### src/rtl/jacobi_eigen_ctrl.sv
`default_nettype none
// ============================================================================
// Module   : jacobi_eigen_ctrl
// Purpose  : Jacobi eigendecomposition sequencer for an N x N symmetric
//            matrix. Accepts a matrix, scans the upper triangle for the
//            largest off-diagonal pivot, and hands rotations to an external
//            rotation engine. It stops on a tolerance or an iteration cap and
//            returns diag(A), V, the rotation count and a status code.
// Options  : EIGEN_ABORT_EN adds an 'abort' input (status 10 on abort).
// Revision : 1.0 - initial release
// ============================================================================
module jacobi_eigen_ctrl #(
  parameter  int WIDTH  = 16,
  parameter  int N      = 4,
  parameter  int ITER_W = 8,
  localparam int IDX_W  = (N > 1) ? $clog2(N) : 1
) (
  input  logic                   clk,
  input  logic                   rst_n,
  input  logic                   in_valid,
  output logic                   in_ready,
  input  logic [N*N*WIDTH-1:0]   in_matrix,
  input  logic [WIDTH-1:0]       tol,
  input  logic [ITER_W-1:0]      max_iter,
`ifdef EIGEN_ABORT_EN
  input  logic                   abort,
`endif
  output logic                   rot_valid,
  input  logic                   rot_ready,
  output logic [IDX_W-1:0]       rot_p,
  output logic [IDX_W-1:0]       rot_q,
  output logic [N*N*WIDTH-1:0]   rot_a,
  output logic [N*N*WIDTH-1:0]   rot_v,
  input  logic                   res_valid,
  input  logic [N*N*WIDTH-1:0]   res_a,
  input  logic [N*N*WIDTH-1:0]   res_v,
  output logic                   out_valid,
  input  logic                   out_ready,
  output logic [N*WIDTH-1:0]     out_values,
  output logic [N*N*WIDTH-1:0]   out_vectors,
  output logic [ITER_W-1:0]      out_iters,
  output logic [1:0]             out_status
);

  localparam int MW    = N * N * WIDTH;
  localparam int P     = N * (N - 1) / 2;
  localparam int CNT_W = (P > 0) ? $clog2(P + 1) : 1;

  localparam logic [WIDTH-1:0] ABS_MAX = {1'b0, {(WIDTH-1){1'b1}}};
  localparam logic [WIDTH-1:0] NEG_MIN = {1'b1, {(WIDTH-1){1'b0}}};
  localparam logic [WIDTH-1:0] ONE_Q   = WIDTH'(1) << (WIDTH / 2);

  localparam logic [1:0] ST_CONV = 2'b00;
  localparam logic [1:0] ST_CAP  = 2'b01;
`ifdef EIGEN_ABORT_EN
  localparam logic [1:0] ST_ABORT = 2'b10;
`endif

  // Identity in Q(WIDTH/2): one on every diagonal element.
  function automatic logic [MW-1:0] ident_f();
    logic [MW-1:0] m;
    m = '0;
    for (int i = 0; i < N; i++) begin
      m[(i*N+i)*WIDTH +: WIDTH] = ONE_Q;
    end
    return m;
  endfunction

  localparam logic [MW-1:0] IDENT = ident_f();

  typedef enum logic [2:0] {
    S_IDLE  = 3'd0,
    S_SCAN  = 3'd1,
    S_ISSUE = 3'd2,
    S_WAIT  = 3'd3,
    S_DONE  = 3'd4
  } state_t;

  state_t             state_q;
  logic               in_ready_q;
  logic [MW-1:0]      a_q;
  logic [MW-1:0]      v_q;
  logic [WIDTH-1:0]   tol_q;
  logic [ITER_W-1:0]  max_iter_q;
  logic [ITER_W-1:0]  iter_q;
  logic               rot_valid_q;
  logic [IDX_W-1:0]   rot_p_q;
  logic [IDX_W-1:0]   rot_q_q;
  logic               out_valid_q;
  logic [1:0]         status_q;

  // Pivot scan bookkeeping
  logic [IDX_W-1:0]   scan_p_q;
  logic [IDX_W-1:0]   scan_q_q;
  logic [CNT_W-1:0]   scan_cnt_q;
  logic [WIDTH-1:0]   max_q;
  logic [IDX_W-1:0]   best_p_q;
  logic [IDX_W-1:0]   best_q_q;

  logic [WIDTH-1:0]   a_el [N][N];
  logic [WIDTH-1:0]   scan_el_d;
  logic [WIDTH-1:0]   scan_abs_d;
  logic               scan_done_d;

  // Element view of the working matrix, row-major packing.
  for (genvar r = 0; r < N; r++) begin : g_row
    for (genvar c = 0; c < N; c++) begin : g_col
      assign a_el[r][c] = a_q[(r*N+c)*WIDTH +: WIDTH];
    end
  end

  // Eigenvalue outputs are the diagonal of the working matrix.
  for (genvar i = 0; i < N; i++) begin : g_diag
    assign out_values[i*WIDTH +: WIDTH] = a_q[(i*N+i)*WIDTH +: WIDTH];
  end

  // Magnitude of the current scan element; the most negative code saturates.
  always_comb begin
    scan_el_d   = a_el[scan_p_q][scan_q_q];
    scan_done_d = (scan_cnt_q == CNT_W'(P));
    if (scan_el_d == NEG_MIN) begin
      scan_abs_d = ABS_MAX;
    end else if (scan_el_d[WIDTH-1]) begin
      scan_abs_d = ~scan_el_d + 1'b1;
    end else begin
      scan_abs_d = scan_el_d;
    end
  end

`ifdef EIGEN_ABORT_EN
  logic abort_hit;
  assign abort_hit = abort &&
                     ((state_q == S_SCAN) || (state_q == S_ISSUE) || (state_q == S_WAIT));
`endif

  // Scan walker: re-armed outside SCAN, visits one upper-triangle pair per cycle.
  always_ff @(posedge clk or negedge rst_n) begin
    if (!rst_n) begin
      scan_p_q   <= '0;
      scan_q_q   <= IDX_W'(1);
      scan_cnt_q <= '0;
      max_q      <= '0;
      best_p_q   <= '0;
      best_q_q   <= IDX_W'(1);
    end else if (state_q != S_SCAN) begin
      scan_p_q   <= '0;
      scan_q_q   <= IDX_W'(1);
      scan_cnt_q <= '0;
      max_q      <= '0;
      best_p_q   <= '0;
      best_q_q   <= IDX_W'(1);
    end else if (!scan_done_d) begin
      // Strictly greater keeps the first pair in scan order on ties.
      if (scan_abs_d > max_q) begin
        max_q    <= scan_abs_d;
        best_p_q <= scan_p_q;
        best_q_q <= scan_q_q;
      end
      if (scan_q_q == IDX_W'(N - 1)) begin
        scan_p_q <= scan_p_q + 1'b1;
        scan_q_q <= scan_p_q + IDX_W'(2);
      end else begin
        scan_q_q <= scan_q_q + 1'b1;
      end
      scan_cnt_q <= scan_cnt_q + 1'b1;
    end
  end

  // Main sequencer: handshakes, decision, matrix update and registered outputs.
  always_ff @(posedge clk or negedge rst_n) begin
    if (!rst_n) begin
      state_q     <= S_IDLE;
      in_ready_q  <= 1'b0;
      a_q         <= '0;
      v_q         <= '0;
      tol_q       <= '0;
      max_iter_q  <= '0;
      iter_q      <= '0;
      rot_valid_q <= 1'b0;
      rot_p_q     <= '0;
      rot_q_q     <= '0;
      out_valid_q <= 1'b0;
      status_q    <= '0;
`ifdef EIGEN_ABORT_EN
    end else if (abort_hit) begin
      state_q     <= S_DONE;
      rot_valid_q <= 1'b0;
      out_valid_q <= 1'b1;
      status_q    <= ST_ABORT;
`endif
    end else begin
      case (state_q)
        S_IDLE: begin
          if (in_valid && in_ready_q) begin
            a_q        <= in_matrix;
            v_q        <= IDENT;
            tol_q      <= tol;
            max_iter_q <= max_iter;
            iter_q     <= '0;
            in_ready_q <= 1'b0;
            state_q    <= S_SCAN;
          end else begin
            in_ready_q <= 1'b1;
          end
        end
        S_SCAN: begin
          if (scan_done_d) begin
            if (max_q <= tol_q) begin
              status_q    <= ST_CONV;
              out_valid_q <= 1'b1;
              state_q     <= S_DONE;
            end else if (iter_q == max_iter_q) begin
              status_q    <= ST_CAP;
              out_valid_q <= 1'b1;
              state_q     <= S_DONE;
            end else begin
              rot_p_q     <= best_p_q;
              rot_q_q     <= best_q_q;
              rot_valid_q <= 1'b1;
              state_q     <= S_ISSUE;
            end
          end
        end
        S_ISSUE: begin
          if (rot_ready) begin
            rot_valid_q <= 1'b0;
            state_q     <= S_WAIT;
          end
        end
        S_WAIT: begin
          if (res_valid) begin
            a_q <= res_a;
            v_q <= res_v;
            if (iter_q != {ITER_W{1'b1}}) begin
              iter_q <= iter_q + 1'b1;
            end
            state_q <= S_SCAN;
          end
        end
        S_DONE: begin
          if (out_ready) begin
            out_valid_q <= 1'b0;
            in_ready_q  <= 1'b1;
            state_q     <= S_IDLE;
          end
        end
        default: state_q <= S_IDLE;
      endcase
    end
  end

  assign in_ready    = in_ready_q;
  assign rot_valid   = rot_valid_q;
  assign rot_p       = rot_p_q;
  assign rot_q       = rot_q_q;
  assign rot_a       = a_q;
  assign rot_v       = v_q;
  assign out_valid   = out_valid_q;
  assign out_vectors = v_q;
  assign out_iters   = iter_q;
  assign out_status  = status_q;

endmodule
`default_nettype wire
### config.mk
export PLATFORM = ihp-sg13g2
export DESIGN_NAME = jacobi_eigen_ctrl
export DESIGN_NICKNAME = d
export VERILOG_FILES = /design/src/rtl/jacobi_eigen_ctrl.sv
export SDC_FILE = /design/constraint.sdc
export NUM_CORES = 1
export LEC_CHECK = 0
export BUFFER_PORTS_ARGS = -buffer_cell sg13g2_buf_1
export CORE_AREA = 24 24 538 541
export CTS_BUF_LIST = sg13g2_buf_8
export DETAILED_ROUTE_END_ITERATION = 16
export DIE_AREA = 0 0 562 565
export GPL_ROUTABILITY_DRIVEN = 0
export GPL_TIMING_DRIVEN = 0
export PLACE_DENSITY = 0.46
export SYNTH_ARGS = -nofsm -noshare
export SYNTH_HDL_FRONTEND = slang
export SYNTH_SLANG_ARGS = --single-unit
### constraint.sdc
create_clock -name clk -period 3.9 [get_ports clk]
set_input_delay 0.39 -clock clk [delete_from_list [all_inputs] [get_ports clk]]
set_output_delay 0.39 -clock clk [all_outputs]
set_load 0.01 [all_outputs]
Word-level counts from Yosys, hierarchy flattened. Index checks and enable logic that the tools add are counted.

Register bits after elaboration: 583. Bits in latches: 0. RAM bits: 0. Bits in read-only memories: 0. Input port bits: 798. Output and inout port bits: 849. Word-level logic and storage cells: 131. Memories: 0.

Add/sub/neg operators: 6. Multipliers: 0. Divide/modulo/power cells: 0. Order comparisons: 4. Equality and inequality tests: 20. Shift-type cells: 0. Muxes and demuxes: 58. Bitwise operators: 5. Reduce and logical (&&, ||, !) cells: 20.

Operators with widths (number): $mux 256 (4); $pmux 256 s2 (2); $bmux 64 s2 (1); $mux 64 (2); $mux 16 (7); $bmux 16 s2 (1); $mux 2 (14); $mux 3 (9); $mux 8 (3); $add 16x1->16 const B (1); $eq 16x16->1 const B (1); $gt 16x16->1 (1); $le 16x16->1 (1); $ne 2x2->1 const B (8); $not 16->16 (1); $pmux 8 s2 (1); $pmux 3 s5 (1); $reduce_bool 2->1 (7); $reduce_and 4->1 (3); $mux 1 (10); $reduce_and 5->1 (2); $add 8x1->8 const B (1); $eq 8x8->1 (1); $ne 8x8->1 const B (1); other kinds (18) (30).

Longest topological paths before layout. Gate-level depths: netlist (run 1).

Depth in word-level cells: 15. Mapped depth: 22. Depth with buffers taken out: 12.

Worst setup path after synthesis (run 1). No wires, ideal clock.

Path kind: register -> register. Start: register scan_p_q[1]. End: register max_q[13]. Arrival time: 2.547 ns. Data required time: 3.776 ns. Slack: 1.229 ns. Stages on the path, launching flop included: 22. Period minus slack after synthesis: 2.671 ns. Cell sequence: dfrbpq_1 buf_16 buf_16 mux2_1 mux4_1 or4_1 buf_2 a221oi_1 buf_4 and4_1 buf_8 a22oi_1 buf_2 xnor2_1 a21oi_2 and4_1 buf_2 a221oi_1 buf_4 buf_8 or4_1 a21oi_2.

Longest elaborated chain between the ends: 14. Elaborated cells between the ends (all ways): 18.

Ends and longest elaborated chain: start, declared (RTL line 93) `logic [IDX_W-1:0] scan_p_q;`; start signal, assigned (RTL line 160) `scan_p_q <= scan_p_q + 1'b1;`; $not 2->3 (implied by the code) (*) (RTL line 119) `scan_el_d = a_el[scan_p_q][scan_q_q];`; $bmux 64 s2 (*) (RTL line 119); $mux 64 (implied by the code) (*) (2 in a row) (RTL line 119); $bmux 16 s2 (*) (RTL line 119); $mux 16 (implied by the code) (*) (2 in a row) (RTL line 119); $not 16->16 (RTL line 124) `scan_abs_d = ~scan_el_d + 1'b1;`; $add 16x1->16 (RTL line 124); $mux 16 (RTL line 123) `end else if (scan_el_d[WIDTH-1]) begin`; $mux 16 (*) (RTL line 121) `if (scan_el_d == NEG_MIN) begin`; $gt 16x16->1 / $mux 16 (equally long branches) (RTL line 154) `if (scan_abs_d > max_q) begin`; $reduce_bool 2->1 (no source line) / $mux 16 (equally long branches); $reduce_and 2->1 (no source line) / $mux 16 (equally long branches); end signal, assigned (RTL line 155) `max_q <= scan_abs_d;`; end, declared (RTL line 96) `logic [WIDTH-1:0] max_q;`.

Every way passes the cells marked *; elsewhere a longest branch is shown, timed or not. The select of a mux whose other input is x is not followed. A chain may end at the register's enable or synchronous reset.

Worst setup path after layout (run 1). Ends and elaborated chain as after synthesis.

==> flow_summary.toml, run 1 <==
[outcome]
status = "complete, but fails checks"
violations = "fanout limit"

[clock_tree]
cts_tree = "done"
clockRootBuffer = "buf_8"
htree_levels = 4
clock_latency_ns = 0.44
cts_buffers = 92
cts_buffer_depth = 3
cts_sinks = 581
path_clk_slew_ns = 0.04

[floorplan]
rows = 136
start_util_pct = 20.76
die_w_um = 562
dieArea_um2 = 317500
num_tap_cells = 0
ios = 1647
core_area_um2 = 264000
die_y_um = 565

[logic_synthesis]
synth_seq_cells = 581
ys.flop_type = "dfrbpq_1"
syn_area_um2 = 54800
yosysSeqAreaShare_pct = 51.95
synth_cell_types = 37
synth_cells = 3326
avgSynthCellArea_um2 = 16.48
synth_warnings = 1
synth_nets = 4124

[detailed_routing]
vias = 35370
vias_per_cell = 6.325
ant_nets = 0
route.metal4.wl_mm = 12.81
routed_wl_mm = 357.1
metal2_length_mm = 150.0
drc_errors = 0
wl_metal3_mm = 187.3
drtPass1Iterations = 5
wire_per_inst_um = 63.86
drt_iter0_drc = 2565

[timing]
finalCritPeriodShare_pct = 96.19
drv_fanout = 1
skew_ns = 0.03679
max_freq_mhz = 266.6
tightest_slew_ns = 0.5730
fin_ws_ns = 0.1487
drv_slew = 0
min_period_ns = 3.751
slew_headroom_pct = 77.15
hold_viol = 0
worst_hold_slack_ns = 0.1387
setup_viol = 0
rsz0062_at_grt = "no"

[placed_design]
port_buffers = 1645
detailedPlace.worstSlack_ns = -1.584
placed_area_um2 = 69000
dp_cells = 5282
dp_hpwl_mm = 315.3

[layout]
drive_gt1_share_pct = 3.454
seq_area_um2 = 28460
syn2layout_area_growth_pct = 36.57
multi_input_comb_area_um2 = 19840
layout.nets = 6371
fill_cells = 18230
fin_area_um2 = 74850
layout_common_cells = "2481 x buf_1, 581 x dfrbpq_1, 314 x o21ai_1"
final_util_pct = 28.35
fin_cells = 5592
layout_commonest_cell = "buf_1"

[global_route]
overflow = 0
grtUsageTotal_pct = 13.85
antenna_found_initial = 48
grt_pass1_vias = 34630
grt_pass1_wl_mm = 437.9
grt_max_degree = 17

[pwr]
power_leakage_uw = 12.15
ir_drop_mv = 10.38
power_density_nw_per_um2 = 421.0

[hold_path]
hold_path.class = "in2reg"

[run]
maxCapViolCount = 0

[critical_path]
cp_data_required_time_ns = 4.21
worstPathArrival_ns = 4.06
crit_path_end_kind = "flip-flop"
critical_path_class = "reg2reg"
worstPathMaxFanout = 8
critPathLaunchType = "flip-flop"
-- flip-flops by register name (all words and copies together), names as in the netlist --
signal       count
best_p_q         2
best_q_q         2
in_ready         1
max_iter_q       8
max_q           15
out_iters        8
out_status       1
out_valid        1
out_vectors    256
rot_a          256
rot_p            2
rot_q            2
rot_valid        1
scan_cnt_q       3
scan_p_q         2
scan_q_q         2
state_q          3
tol_q           16
-- cell families after synthesis --
logic type | Yosys count | synth area share, %
flops | 581 | 51.95
xor+xnor | 42 | 1.113
buf+inv | 887 | 11.86
mux | 143 | 7.030
simple gates | 754 | 11.66
other cells | 1 | 0.01325
compound gates | 918 | 16.37
-- routing by layer --
layer	GRT usage, %	share of wire, %
Metal2	27.29	42
Metal3	26.59	52
Metal4	0.4825	3.6
Metal5	0.8749	1.9
-- final timing paths --
| kind | startpoint | to | slack (ns) | depth (start not counted) |
|---|---|---|---|---|
| min reg2reg | out_valid | out_valid | 0.29 | 2 |
| min | tol[9] | tol_q[9] | 0.14 | 3 |
| max in group asynchronous | rst_n | rot_a[109] | 1.77 | 7 |
| min in group asynchronous | rst_n | max_q[7] | 0.72 | 3 |
| max reg2reg | scan_p_q[1] | max_q[13] | 0.15 | 26 |
| max | scan_p_q[1] | max_q[13] | 0.15 | 26 |
-- metrics by stage --
| step | power (uW) | TNS [ns] |
|---|---|---|
| final | 31510 | 0 |
| after CTS | 31160 | 0 |
| after global routing | 32930 | 0 |
| after global placement | 27420 | -6726.77 |
| after floorplan | 19660 | 0 |
| after detailed placement | 27520 | -27.93 |
-- final cells by class --
cell class                      instances  share of cell area (%)
Timing Repair Buffer                 2153                   23.52
Inverter                              293                   2.138
Tie cell                                1                0.009697
Sequential cell                       581                   38.03
Antenna cell                            5                 0.03636
Multi-Input combinational cell       1857                   26.51
Clock inverter                          9                 0.07515
Clock buffer                           99                   3.120
Buffer                                594                   6.565
-- synth_stat cells, types with 9 or more instances --
cell type | count | area, um^2
nand4_1 | 9 | 97.98
o21ai_1 | 314 | 2849
nor3_1 | 21 | 190.5
a22oi_1 | 268 | 2907
nand2b_1 | 12 | 108.9
buf_4 | 11 | 159.7
mux2_1 | 80 | 1452
buf_1 | 544 | 3948
a221oi_1 | 20 | 290.3
and2_1 | 274 | 2486
a21o_1 | 11 | 139.7
or4_1 | 9 | 130.6
mux4_1 | 63 | 2400
nand2_1 | 301 | 2185
xnor2_1 | 31 | 450.0
a21oi_1 | 302 | 2740
xor2_1 | 11 | 159.7
buf_8 | 13 | 306.6
buf_2 | 19 | 172.4
nand3_1 | 17 | 154.2
nor2_1 | 59 | 428.2
nor2b_1 | 10 | 90.72
dfrbpq_1 | 581 | 28460
inv_1 | 292 | 1589
-- worst max-delay path: stages (launching register included) --
cell and delay (ns):
dfrbpq_1 0.21, buf_16 0.10, buf_16 0.08, buf_8 0.10
buf_16 0.09, buf_8 0.12, buf_16 0.11, buf_8 0.10
buf_8 0.10, buf_8 0.12, mux4_1 0.29, a22oi_1 0.20
and2_1 0.13, buf_4 0.12, buf_2 0.10, buf_1 0.19
nor2_1 0.09, xnor2_1 0.21, a21oi_1 0.11, or4_1 0.22
a21oi_1 0.15, a21o_1 0.14, buf_2 0.12, buf_8 0.09
buf_2 0.13, o21ai_1 0.10, a21oi_2 0.08
-- repair_timing --
item | CTS | global route
hold buffers | 0 | 189
resized for setup | 44 | 15
setup buffers | 2 | 6
endpoints found under the setup margin | 21 | 21
hold endpoints to repair | 0 | 188
pin swaps | 2 | 4
-- report_power, final --
group | total [uW] | internal [uW] | switching, uW
Sequential | 13700 | 11600 | 2130
Clock | 3650 | 1880 | 1760
Combinational | 14100 | 5450 | 8690
Total | 31500 | 18900 | 12600
Note: power is estimated with default switching activity, not from simulation.
==> run 2: changes to the inputs <==
CORE_AREA = 24 24 544 547   (was 24 24 538 541)
DIE_AREA = 0 0 568 571   (was 0 0 562 565)
PLACE_DENSITY = 0.47   (was 0.46)
SLEW_MARGIN = 20   (was unset)
clock period = 3.1 ns   (was 3.9 ns; I/O delays follow)
==> run 2 against run 1 <==
Compared with the run above:
- wire length is 1.8% higher
- worst hold slack got worse by 0.066 ns
- first-iteration DRC count decreased by 1.6%
- the run ends with fanout limit, setup timing unresolved
- sequential cell count unchanged
- combinational power increased by 35%
==> flow_summary.toml, run 2 (synthesis results as in run 1) <==
[outcome]
status = "complete, but fails checks"
violations = "fanout limit, setup timing"

[timing]
drv_fanout = 1
max_freq_mhz = 296.2
slew_headroom_pct = 75.37
drv_slew = 0
fin_ws_ns = -0.2763
skew_ns = 0.04314
hold_viol = 0
setup_viol = 19
finalCritPeriodShare_pct = 108.9
rsz0062_at_grt = "yes"
tightest_slew_ns = 0.6177
min_period_ns = 3.376

[critical_path]
critPathLaunchType = "flip-flop"
slowest_stage = "mux2_2"
worstPathArrival_ns = 3.66
crit_path_end_kind = "flip-flop"
worst_path_largest_cell_delay_ns = 0.24
worstReg2RegEnd = "max_q[13]"
critical_path_class = "reg2reg"
ff2ff_setup_slack_ns = -0.28
timing.rr.start = "scan_q_q[0]"
crit_path_cell_trace = "buf_8, buf_8, inv_4, buf_8, buf_4, buf_4, buf_4, mux2_2, or4_1, a221oi_1, buf_2, nand4_1, buf_2, buf_8, buf_16, a21o_1, a221oi_1, and4_1, a221oi_1, buf_4, buf_8, buf_16, or4_1, a21oi_2"
cp_data_required_time_ns = 3.38
path_common_cell = "buf_8"
rr_worst_depth = 24
worstPathMaxFanout = 8

[detailed_routing]
routed_wl_mm = 363.5
vias = 36120
vias_per_cell = 6.234
wire_per_inst_um = 62.75
ant_nets = 0
drtPass1Iterations = 5
drt_iter0_drc = 2524
drc_errors = 0

[floorplan]
ios = 1647
die_w_um = 568
die_y_um = 571
rows = 137
num_tap_cells = 0
dieArea_um2 = 324300
start_util_pct = 20.36
core_area_um2 = 269200

[global_route]
overflow = 0
grt_max_degree = 17
antenna_found_initial = 32
grt_pass1_vias = 35920
grtUsageTotal_pct = 13.84
grt_pass1_wl_mm = 447.6

[hold_path]
holdPathEnd = "tol_q[6]"
hold_start = "tol[6]"
whs_path_depth = 3
hold_path.class = "in2reg"

[clock_tree]
clockRootBuffer = "buf_8"
cts_buffers = 94
clock_latency_ns = 0.45
cts_tree = "done"
cts_buffer_depth = 3
htree_levels = 4
cts_sinks = 581
path_clk_slew_ns = 0.05

[pwr]
ir_drop_mv = 15.06
power_density_nw_per_um2 = 523.3
finalPower_uw = 40930
power_leakage_uw = 12.32

[layout]
layout_common_cells = "2507 x buf_1, 580 x dfrbpq_1, 317 x dlygate4sd3_1"
syn2layout_area_growth_pct = 42.71
layout.nets = 6565
layout_commonest_cell = "buf_1"
drive_gt1_share_pct = 4.234
fin_area_um2 = 78210

[placed_design]
placed_area_um2 = 69000
port_buffers = 1645
dp_hpwl_mm = 318.4

[run]
maxCapViolCount = 0
-- run 2: changes by cell type in the layout (fill, tap and decap cells not counted), sizes merged --
| cell | previous run | this run |
|---|---|---|
| dlygate4sd3 | 189 | 317 |
| buf | 2657 | 2719 |
| inv | 302 | 312 |
| antennanp | 5 | 6 |
-- run 2: power by group --
part	total [uW]	switching, uW	internal, uW
logic	19000	11200	7770
clock network	4590	2240	2330
registers	17300	2730	14600
-- run 2: metal layers --
layer | up-vias | track usage [%] | routed length, um
Metal3 | 1436 | 26.26 | 188300
Metal1 | 16420 | - | -
Metal4 | 155 | 0.7813 | 15290
Metal2 | 18100 | 27.70 | 155100
Metal5 | - | 0.6139 | 4886
-- run 2: how the worst max path moves through the flow --
stage	from	endpoint	slack, ns	depth (start not counted)
6_report	scan_q_q[0]	max_q[13]	-0.28	24
5_1_grt	scan_p_q[1]	max_q[0]	-0.40	27
4_1_cts	scan_p_q[1]	max_q[2]	-0.24	26
3_5_place_dp	scan_p_q[1]	best_p_q[0]	-2.58	29
3_3_place_gp	rst_n	out_vectors[187]	-13.17	1
2_1_floorplan	scan_p_q[1]	max_q[13]	0.43	21
-- run 2: layout make-up --
type                       count  area, um^2
tie                            1       7.258
buffer                       590        5002
sequential                   581       28460
antenna                        6       32.66
inverter                     293        1602
clock inverter                19       130.6
clock buffer                  97        2288
timing repair buffer        2349       20790
fill                       18480      191000
multi-input combinational   1857       19880
-- run 2: repair_timing --
| item | 4_1_cts | 5_1_grt |
|---|---|---|
| pin swaps | 25 | 26 |
| gates resized for setup | 123 | 25 |
| setup buffers | 52 | 24 |
| gates cloned | 0 | 0 |
| setup endpoints to repair | 147 | 97 |
| endpoints found under the hold margin | 202 | 89 |
| hold buffers | 202 | 115 |
-- run 2: per-stage QoR --
step           util [%]  cells  hold slack [ns]  worst slack, ns  TNS [ns]
2_1_floorplan         -   3326           0.2742           0.4292         0
3_3_place_gp      24.79   4971           0.2806           -13.17  -7078.61
3_5_place_dp      25.63   5282           0.2846           -2.584    -75.70
4_1_cts           28.24   5651       0.00003247          -0.2403    -4.037
5_1_grt           29.04   5788         0.001199          -0.3963    -6.641
6_report          29.05   5793          0.07264          -0.2763    -4.586
-- run 2: worst max-delay path: cells and delay by family, from the launching register on --
family          cells  cell delay (ns)
flops               1             0.19
simple gates        4             0.74
mux                 1             0.24
compound gates      5             0.58
buf+inv            14             1.49
==> run 3: changes to the inputs <==
--- a/config.mk
+++ b/config.mk
@@ -7,11 +7,12 @@
 export LEC_CHECK = 0
 export BUFFER_PORTS_ARGS = -buffer_cell sg13g2_buf_1
-export CORE_AREA = 24 24 544 547
+export CORE_AREA = 24 24 538 541
 export CTS_BUF_LIST = sg13g2_buf_8
 export DETAILED_ROUTE_END_ITERATION = 16
-export DIE_AREA = 0 0 568 571
+export DIE_AREA = 0 0 562 565
 export GPL_ROUTABILITY_DRIVEN = 0
 export GPL_TIMING_DRIVEN = 0
-export PLACE_DENSITY = 0.47
+export PLACE_DENSITY = 0.46
+export REMOVE_ABC_BUFFERS = 1
 export SLEW_MARGIN = 20
 export SYNTH_ARGS = -nofsm -noshare
==> constraint.sdc (replaced) <==
create_clock -name clk -period 3.8 [get_ports clk]
set_input_delay 0.19 -clock clk [delete_from_list [all_inputs] [get_ports clk]]
set_output_delay 0.19 -clock clk [all_outputs]
set_load 0.01 [all_outputs]
==> run 3 against run 2 <==
Compared with the run above:
- the run ends with fanout limit unresolved
- register-to-register slack improved by 0.49 ns
- worst hold slack lost 0.015 ns
- non-clock buffer count fell by 119
- via count down 5.0%
- clock power is 18% lower
- critical endpoint is now max_q[4]
- global-route usage down 2.2 points
- clock skew decreased by 0.012 ns
==> flow_summary.toml, run 3 (synthesis results as in run 1) <==
[layout]
multi_input_comb_area_um2 = 19850
final_util_pct = 30.07
layout.nets = 6445
syn2layout_area_growth_pct = 44.87
layout_common_cells = "2093 x buf_1, 688 x dlygate4sd3_1, 578 x dfrbpq_1"
drive_gt1_share_pct = 2.824
seq_area_um2 = 28470
fill_cells = 17690
fin_cells = 5676
layout_commonest_cell = "buf_1"

[outcome]
status = "complete, but fails checks"
violations = "fanout limit"

[critical_path]
timing.rr.start = "scan_p_q[1]"
crit_path_end_kind = "flip-flop"
cp_data_required_time_ns = 4.09
rr_worst_depth = 18
ff2ff_setup_slack_ns = 0.21
critical_path_class = "reg2reg"
critPathLaunchType = "flip-flop"
worstReg2RegEnd = "max_q[4]"
worstPathArrival_ns = 3.88
worstPathMaxFanout = 8

[detailed_routing]
routed_wl_mm = 299.8
vias = 34300
route.metal4.wl_mm = 9.501
metal2_length_mm = 134.8
wl_metal3_mm = 152.3
vias_per_cell = 6.043
drc_errors = 0
wire_per_inst_um = 52.81
drt_iter0_drc = 2342
drtPass1Iterations = 5
ant_nets = 0

[pwr]
comb_power_share_pct = 42.6
clock_power_share_pct = 12.2
power_density_nw_per_um2 = 387.5
internal-power_uw = 19180
power.switching_uw = 11570
ir_drop_mv = 9.288
power_leakage_uw = 12.03
sw_frac_of_total_pct = 37.60
finalPower_uw = 30760
seqPwrFrac_pct = 45.2

[clock_tree]
htree_levels = 4
cts_buffer_depth = 3
cts_tree = "done"
clockRootBuffer = "buf_8"
cts_buffers = 93
cts_sinks = 581
path_clk_slew_ns = 0.04
clock_latency_ns = 0.43

[floorplan]
die_y_um = 565
rows = 136
dieArea_um2 = 317500
core_area_um2 = 264000
start_util_pct = 20.76
die_w_um = 562
num_tap_cells = 0
ios = 1647

[run]
maxCapViolCount = 0

[timing]
hold_viol = 0
skew_ns = 0.03153
tightest_slew_ns = 0.4483
rsz0062_at_grt = "no"
drv_fanout = 2
drv_slew = 0
max_freq_mhz = 278.5
setup_viol = 0
min_period_ns = 3.591
slew_headroom_pct = 82.12
finalCritPeriodShare_pct = 94.49

[global_route]
grtUsageTotal_pct = 11.66
grt_pass1_vias = 34980
grt_pass1_wl_mm = 383.9
overflow = 0
grt_max_degree = 17
antenna_found_initial = 33

[placed_design]
dp_hpwl_mm = 257.2
dp_cells = 4837
port_buffers = 1645

[hold_path]
holdPathEnd = "rot_a[38]"
whs_path_depth = 3
hold_start = "in_matrix[38]"
hold_path.class = "in2reg"
-- run 3: changes by cell type in the layout (fill, tap and decap cells not counted), sizes merged --
cell / before / now
antennanp: 6 / 11
buf: 2719 / 2232
dlygate4sd3: 317 / 688
inv: 312 / 306
-- run 3: how the worst max path moves through the flow --
stage           startpoint               end  cells past startpoint
2_1_floorplan   state_q[1]    out_vectors[0]                      5
3_3_place_gp    state_q[1]  out_vectors[150]                      5
3_5_place_dp   scan_p_q[0]          max_q[4]                     18
4_1_cts        scan_p_q[1]          max_q[4]                     20
5_1_grt        scan_p_q[1]         max_q[12]                     19
6_report       scan_p_q[1]          max_q[4]                     18
-- run 3: power groups by stage --
stage | Clock, uW | Combinational (uW) | Sequential (uW)
floorplan | 0 | 6180 | 14000
global placement | 0 | 11100 | 13300
detailed placement | 0 | 12200 | 14000
CTS | 3790 | 13000 | 13900
global route | 4020 | 14300 | 14200
finish | 3750 | 13100 | 13900
-- run 3: final cells by class --
class | instances | area share, %
sequential | 581 | 35.86
timing repair buffer | 2820 | 33.96
multi-input combinational | 1857 | 25.01
clock buffer | 100 | 2.971
inverter | 293 | 2.016
clock inverter | 13 | 0.1006
antenna | 11 | 0.07542
tie | 1 | 0.009142
-- run 3: timing repair --
action,4_1_cts,5_1_grt
pin swaps,8,6
hold buffers,639,49
gates resized for setup,45,19
hold endpoints to repair,481,44
setup endpoints to repair,19,19
setup buffers,19,10
-- run 3: metal layers --
metal	share of wire (%)	GRT usage [%]
Metal2	45	24.45
Metal3	51	21.57
Metal4	3.2	0.3868
Metal5	1.0	0.3717
-- run 3: critical path, stage by stage, from the launching register on --
cell	delay (ns)
dfrbpq_2	0.24
buf_2	0.18
buf_4	0.19
buf_4	0.18
mux4_1	0.19
mux2_1	0.17
or4_1	0.30
a21oi_1	0.16
buf_2	0.17
nand4_1	0.18
buf_2	0.17
buf_2	0.14
a21o_1	0.12
a221oi_1	0.12
and4_1	0.23
a21oi_1	0.29
nand2b_1	0.13
buf_4	0.14
mux2_1	0.16
-- run 3: per-stage QoR --
step                      hold WS (ns)  TNS (ns)  worst slack [ns]  instance area, um^2
after floorplan                 0.2744  -3210.22            -7.997                49900
after global placement          0.2788         -            -18.37                61840
after detailed placement        0.2868    -18.81            -1.156                65180
after CTS                    0.0002259         0           0.02802                78370
after global routing         -0.005293         0          0.005387                79340
final                          0.05734         0            0.2095                79390
